File: src/rtl/banco_registros_sb_if.sv
// Register bank bus: writeback port, two decode read ports with busy
// flags, and the decode issue handshake that marks destinations pending.
interface banco_registros_sb_if #(
    parameter int unsigned XLEN = 32,
    parameter int unsigned AW   = 5
);
    // Writeback side
    logic            RegWriteEn;
    logic [AW-1:0]   rd;
    logic [XLEN-1:0] data;

    // Decode read side
    logic [AW-1:0]   read_r1;
    logic [AW-1:0]   read_r2;
    logic [XLEN-1:0] data_r1;
    logic [XLEN-1:0] data_r2;
    logic            busy_r1;
    logic            busy_r2;

    // Decode issue side
    logic            issue_en;
    logic [AW-1:0]   issue_rd;
    logic            issue_ok;

    // Pipeline (decode + writeback) drives requests, sees results
    modport master (
        output RegWriteEn, rd, data,
        output read_r1, read_r2,
        output issue_en, issue_rd,
        input  data_r1, data_r2, busy_r1, busy_r2, issue_ok
    );

    // Register bank
    modport slave (
        input  RegWriteEn, rd, data,
        input  read_r1, read_r2,
        input  issue_en, issue_rd,
        output data_r1, data_r2, busy_r1, busy_r2, issue_ok
    );
endinterface

File: src/rtl/banco_registros_sb.sv
// Parametrised register bank with two async read ports, one sync write
// port, same-cycle write-to-read bypass and a per-register busy scoreboard.
module banco_registros_sb #(
    parameter int unsigned XLEN     = 32,
    parameter int unsigned AW       = 5,
    parameter bit          ZERO_REG = 1'b1
) (
    input logic                  clk,
    input logic                  rst,
    banco_registros_sb_if.slave  bus
);
    localparam int NREGS = 2 ** AW;

    logic [XLEN-1:0]  regs_q [NREGS];
    logic [NREGS-1:0] busy_q;
    logic [NREGS-1:0] busy_d;
    logic [NREGS-1:0] wr_en;

    logic wb_hit_r1;
    logic wb_hit_r2;
    logic wb_hit_issue;
    logic zero_r1;
    logic zero_r2;
    logic zero_issue;
    logic zero_wr;
    logic issue_ok;

    // Address match / zero-register decode shared by read, busy and issue logic
    always_comb begin
        wb_hit_r1    = bus.RegWriteEn && (bus.rd == bus.read_r1);
        wb_hit_r2    = bus.RegWriteEn && (bus.rd == bus.read_r2);
        wb_hit_issue = bus.RegWriteEn && (bus.rd == bus.issue_rd);
        zero_r1      = ZERO_REG && (bus.read_r1 == '0);
        zero_r2      = ZERO_REG && (bus.read_r2 == '0);
        zero_issue   = ZERO_REG && (bus.issue_rd == '0);
        zero_wr      = ZERO_REG && (bus.rd == '0);
    end

    // Issue is refused only on a WAW: target pending and not retiring this cycle
    always_comb begin
        issue_ok = bus.issue_en && !rst && !(busy_q[bus.issue_rd] && !wb_hit_issue);
    end

    // Read ports: zero register, then bypass, then stored value; forced to 0 in reset
    always_comb begin
        if (rst || zero_r1) begin
            bus.data_r1 = '0;
        end else if (wb_hit_r1) begin
            bus.data_r1 = bus.data;
        end else begin
            bus.data_r1 = regs_q[bus.read_r1];
        end

        if (rst || zero_r2) begin
            bus.data_r2 = '0;
        end else if (wb_hit_r2) begin
            bus.data_r2 = bus.data;
        end else begin
            bus.data_r2 = regs_q[bus.read_r2];
        end
    end

    // Busy flags: a same-cycle writeback to the operand is bypassed, so no stall
    always_comb begin
        bus.busy_r1  = !rst && busy_q[bus.read_r1] && !wb_hit_r1;
        bus.busy_r2  = !rst && busy_q[bus.read_r2] && !wb_hit_r2;
        bus.issue_ok = issue_ok;
    end

    // Per-entry write enables and scoreboard next state (set beats clear)
    always_comb begin
        wr_en  = '0;
        busy_d = busy_q;
        for (int i = 0; i < NREGS; i++) begin
            if (bus.RegWriteEn && !zero_wr && (bus.rd == AW'(i))) begin
                wr_en[i]  = 1'b1;
                busy_d[i] = 1'b0;
            end
            if (issue_ok && !zero_issue && (bus.issue_rd == AW'(i))) begin
                busy_d[i] = 1'b1;
            end
        end
    end

    // Storage and scoreboard update; reset clears every entry and busy bit
    always_ff @(posedge clk) begin
        if (rst) begin
            busy_q <= '0;
            for (int i = 0; i < NREGS; i++) begin
                regs_q[i] <= '0;
            end
        end else begin
            busy_q <= busy_d;
            for (int i = 0; i < NREGS; i++) begin
                if (wr_en[i]) begin
                    regs_q[i] <= bus.data;
                end
            end
        end
    end
endmodule
File: src/flat_wrapper.sv
// flat-port wrapper written by rule: the top's interface ports become plain ports
module banco_registros_sb_flat 
#(
    parameter int unsigned XLEN     = 32,
    parameter int unsigned AW       = 5,
    parameter bit          ZERO_REG = 1'b1
)
  (clk, rst, bus_RegWriteEn, bus_rd, bus_data, bus_read_r1, bus_read_r2, bus_issue_en, bus_issue_rd, bus_data_r1, bus_data_r2, bus_busy_r1, bus_busy_r2, bus_issue_ok);
  banco_registros_sb_if #(.XLEN(XLEN), .AW(AW)) bus_i ();
  input logic clk;
  input logic rst;
  input wire logic [$bits(bus_i.RegWriteEn)-1:0] bus_RegWriteEn;
  input wire logic [$bits(bus_i.rd)-1:0] bus_rd;
  input wire logic [$bits(bus_i.data)-1:0] bus_data;
  input wire logic [$bits(bus_i.read_r1)-1:0] bus_read_r1;
  input wire logic [$bits(bus_i.read_r2)-1:0] bus_read_r2;
  input wire logic [$bits(bus_i.issue_en)-1:0] bus_issue_en;
  input wire logic [$bits(bus_i.issue_rd)-1:0] bus_issue_rd;
  output wire logic [$bits(bus_i.data_r1)-1:0] bus_data_r1;
  output wire logic [$bits(bus_i.data_r2)-1:0] bus_data_r2;
  output wire logic [$bits(bus_i.busy_r1)-1:0] bus_busy_r1;
  output wire logic [$bits(bus_i.busy_r2)-1:0] bus_busy_r2;
  output wire logic [$bits(bus_i.issue_ok)-1:0] bus_issue_ok;
  assign bus_i.RegWriteEn = bus_RegWriteEn;
  assign bus_i.rd = bus_rd;
  assign bus_i.data = bus_data;
  assign bus_i.read_r1 = bus_read_r1;
  assign bus_i.read_r2 = bus_read_r2;
  assign bus_i.issue_en = bus_issue_en;
  assign bus_i.issue_rd = bus_issue_rd;
  assign bus_data_r1 = bus_i.data_r1;
  assign bus_data_r2 = bus_i.data_r2;
  assign bus_busy_r1 = bus_i.busy_r1;
  assign bus_busy_r2 = bus_i.busy_r2;
  assign bus_issue_ok = bus_i.issue_ok;
  banco_registros_sb #(.XLEN(XLEN), .AW(AW), .ZERO_REG(ZERO_REG)) u_core (.clk(clk), .rst(rst), .bus(bus_i));
endmodule
File: config.mk
export PLATFORM = asap7
export DESIGN_NAME = banco_registros_sb_flat
export DESIGN_NICKNAME = d
export VERILOG_FILES = /design/src/rtl/banco_registros_sb_if.sv /design/src/rtl/banco_registros_sb.sv /design/src/flat_wrapper.sv
export SDC_FILE = /design/constraint.sdc
export NUM_CORES = 2
export LEC_CHECK = 0
export BUFFER_PORTS_ARGS = -buffer_cell BUFx3_ASAP7_75t_R
export CAP_MARGIN = 0
export CORE_AREA = 2 2 39.6 39.8
export CORNER = TC
export DETAILED_ROUTE_END_ITERATION = 12
export DIE_AREA = 0 0 41.6 41.8
export GPL_TIMING_DRIVEN = 0
export PLACE_DENSITY = 0.84
export SYNTH_ARGS = -nofsm -noshare
export SYNTH_HDL_FRONTEND = slang
export SYNTH_SLANG_ARGS = --single-unit
File: constraint.sdc
# times in ps, capacitances in fF
create_clock -name clk -period 817 [get_ports clk]
set_input_delay 81.7 -clock clk [delete_from_list [all_inputs] [get_ports clk]]
set_output_delay 81.7 -clock clk [all_outputs]
set_load 1 [all_outputs]
==> flow_summary.json <==
{
  "rsz0062_at_grt": "no",
  "path_cells": "BUFx3, INVx1, NAND2x1, BUFx2, OR3x1, AO21x1, AO32x1, BUFx3",
  "timing.final.ws_setup_ps": 163,
  "nets": 7945,
  "crit_path_max_fanout": 10,
  "cts-resized-gates": 0,
  "dr_wl_m4_um": 11500,
  "path_clk_slew_ps": 23,
  "dr_wl_m3_um": 16500,
  "fp.dieW_um": 41.6,
  "worst-path-buf-inv": 4,
  "fp.dieH_um": 41.8,
  "post-place-ws_ps": 205,
  "worst_path_most_repeated_cell": "BUFx3",
  "ff2ff_path_depth": 7,
  "grt_util_all_layers_pct": 28.7,
  "hold_viol_final": 0,
  "cp_slowest_cell": "NAND2x1",
  "async_reset_ff_share_pct": 0,
  "crit_family": "buffers and inverters",
  "start_kind": "primary input",
  "dp_hpwl_um": 33000,
  "cap_viol_max_count": 0,
  "p_int_mw": 2.37,
  "core_area_um2": 1410,
  "total_power_mw": 3.40,
  "crit_type": "primary input to output port",
  "synth.net_count": 7777,
  "io_buffer_count": 110,
  "p_switching_mw": 1.03,
  "ys_ff_latch": 1023,
  "clkSinkCount": 1023,
  "gp_congestion": 0.939,
  "highest_layer": "M7",
  "grt_pass1_vias": 73100,
  "syn_area_um2": 914,
  "status": "finished, final reports clean",
  "start_util_pct": 64.9,
  "drt-vias-per-instance": 11.2,
  "comb_power_share_pct": 20.4,
  "fmax_ghz": 1.53,
  "cp-end-kind": "output port",
  "post-route-period-util_pct": 80.0,
  "ys_warn_count": 1,
  "clock_latency_ps": 122,
  "tritoncts": "built",
  "drt_iter0_drc": 4468,
  "relSlewSlack_pct": 41.6,
  "worst_pin_slew_ps": 187,
  "finalSetupTns_ps": 0,
  "dr.pass1.iters": 8,
  "pwr-share-clk_pct": 34.7,
  "wl_um": 44400,
  "grt_max_degree": 25,
  "overflow": 0,
  "vias": 93000,
  "leakage_nw": 906,
  "worst-path-stages": 8,
  "drc_errors": 0,
  "io_pins": 123,
  "layout-drive-gt1-share_pct": 41.0,
  "hold_path_depth": 2,
  "wl_per_cell_um": 5.37,
  "hold_class": "primary input to register",
  "ys_seq_area_share_pct": 32.7,
  "clockRootBuffer": "BUFx8",
  "slowest_delay_ps": 106,
  "ir_drop_v": 0.00355,
  "fin_skew_ps": 16.2,
  "synth_ff_type": "DFFHQNx1",
  "final_common_cell": "OA211x2",
  "layout_min_cycle_time_ps": 654,
  "syn_to_final_growth_pct": 4.87,
  "grt_pass1_wl_um": 56500,
  "required_ps": 735,
  "final_cell_mix": "OA211x2 (1951), NAND2x1 (1617), DFFHQNx1 (1023)",
  "pwr-share-seq_pct": 44.9,
  "switching_share_pct": 30.4,
  "cts_buffer_depth": 3,
  "rows": 139,
  "m2_length_um": 9320,
  "die_area_um2": 1740,
  "yosysUniqueCellTypes": 37,
  "finalMaxSlewViolations": 0,
  "cts_buffers": 55,
  "arrival_ps": 572,
  "htree_levels": 2,
  "syn_inst": 7721,
  "p_per_area_nw_per_um2": 3550,
  "avgSynthCellArea_um2": 0.118,
  "diodes": 0,
  "setup_viol": 0,
  "ant_nets": 0
}
==> flip-flops by register name (all words and copies together), names as in the netlist <==
name           cells
u_core.regs_q    992
u_core.busy_q     31
==> path summary, 6_finish.rpt <==
check | from | endpoint | slack, ps
setup / recovery | bus_read_r2[3] | bus_data_r2[4] | 163
hold / removal | bus_data[9] | u_core.regs_q[26][9]$_DFFE_PP_ | 5
setup reg to reg | u_core.busy_q[31]$_SDFFE_PP0P_ | u_core.busy_q[20]$_SDFFE_PP0P_ | 506
hold reg to reg | u_core.busy_q[4]$_SDFFE_PP0P_ | u_core.busy_q[4]$_SDFFE_PP0P_ | 74
==> what timing repair did <==
item,in CTS,in global routing
hold endpoints to repair,1,0
hold buffers,1,0
setup buffers,0,0
==> Yosys cell counts, drive strengths merged, types with 2 or more instances <==
| cell | count | area [µm²] |
|---|---|---|
| AND2 | 66 | 5.77 |
| AND3 | 209 | 18.3 |
| AND4 | 16 | 1.63 |
| AO21 | 467 | 40.9 |
| AO22 | 5 | 0.700 |
| AO221 | 37 | 5.39 |
| AO32 | 73 | 8.51 |
| AO33 | 5 | 0.729 |
| AOI211 | 2 | 0.350 |
| AOI22 | 5 | 0.729 |
| BUF | 909 | 69.2 |
| DFFHQN | 1023 | 298 |
| INV | 620 | 27.2 |
| NAND2 | 1618 | 142 |
| NOR2 | 86 | 7.52 |
| NOR3 | 2 | 0.321 |
| OA21 | 85 | 8.68 |
| OA211 | 1951 | 228 |
| OA33 | 3 | 0.437 |
| OAI21 | 26 | 3.03 |
| OR2 | 4 | 0.350 |
| OR3 | 443 | 38.8 |
| OR4 | 46 | 4.69 |
| OR5 | 5 | 0.583 |
| XNOR2 | 10 | 1.60 |
==> final cells by class <==
class / count / area [µm²]
clock buffer: 88 / 23.5
clock inverter: 13 / 1.18
inverter: 620 / 27.2
timing repair buffer: 111 / 9.70
fill: 7603 / 450
buffer: 909 / 69.2
sequential: 1023 / 298
tap: 348 / 10.1
multi-input combinational: 5169 / 519
==> metrics by stage <==
step	instances	instance area, µm²	hold WS [ps]	utilization (%)
after global placement	8179	933	72.9	66.3
after global routing	8281	958	4.51	68.0
after detailed placement	8179	933	72.8	66.3
final	8281	958	5.47	68.0
after CTS	8281	958	1.10	68.0
after floorplan	7721	914	69.9	-
==> cells by family after synthesis <==
kind of cell    synth area share, %
flops                          32.7
buf+inv                        10.5
simple gates                   24.0
compound gates                 32.6
xor+xnor                      0.176
==> metal layers <==
| metal | GRT usage [%] | vias up |
|---|---|---|
| M7 | 0.415 | - |
| M6 | 2.63 | 126 |
| M5 | 20.0 | 1164 |
| M4 | 25.9 | 4372 |
| M3 | 46.5 | 14700 |
| M2 | 50.5 | 44900 |
| M1 | - | 27700 |
==> power groups by stage <==
| stage | sequential [mW] | clock (mW) | combinational (mW) |
|---|---|---|---|
| CTS | 1.53 | 1.15 | 0.640 |
| floorplan | 1.58 | 0 | 0.435 |
| global placement | 1.58 | 0 | 0.633 |
| finish | 1.53 | 1.18 | 0.695 |
| detailed placement | 1.58 | 0 | 0.638 |
| global route | 1.53 | 1.19 | 0.668 |
Power figures use the tool's default switching activity.
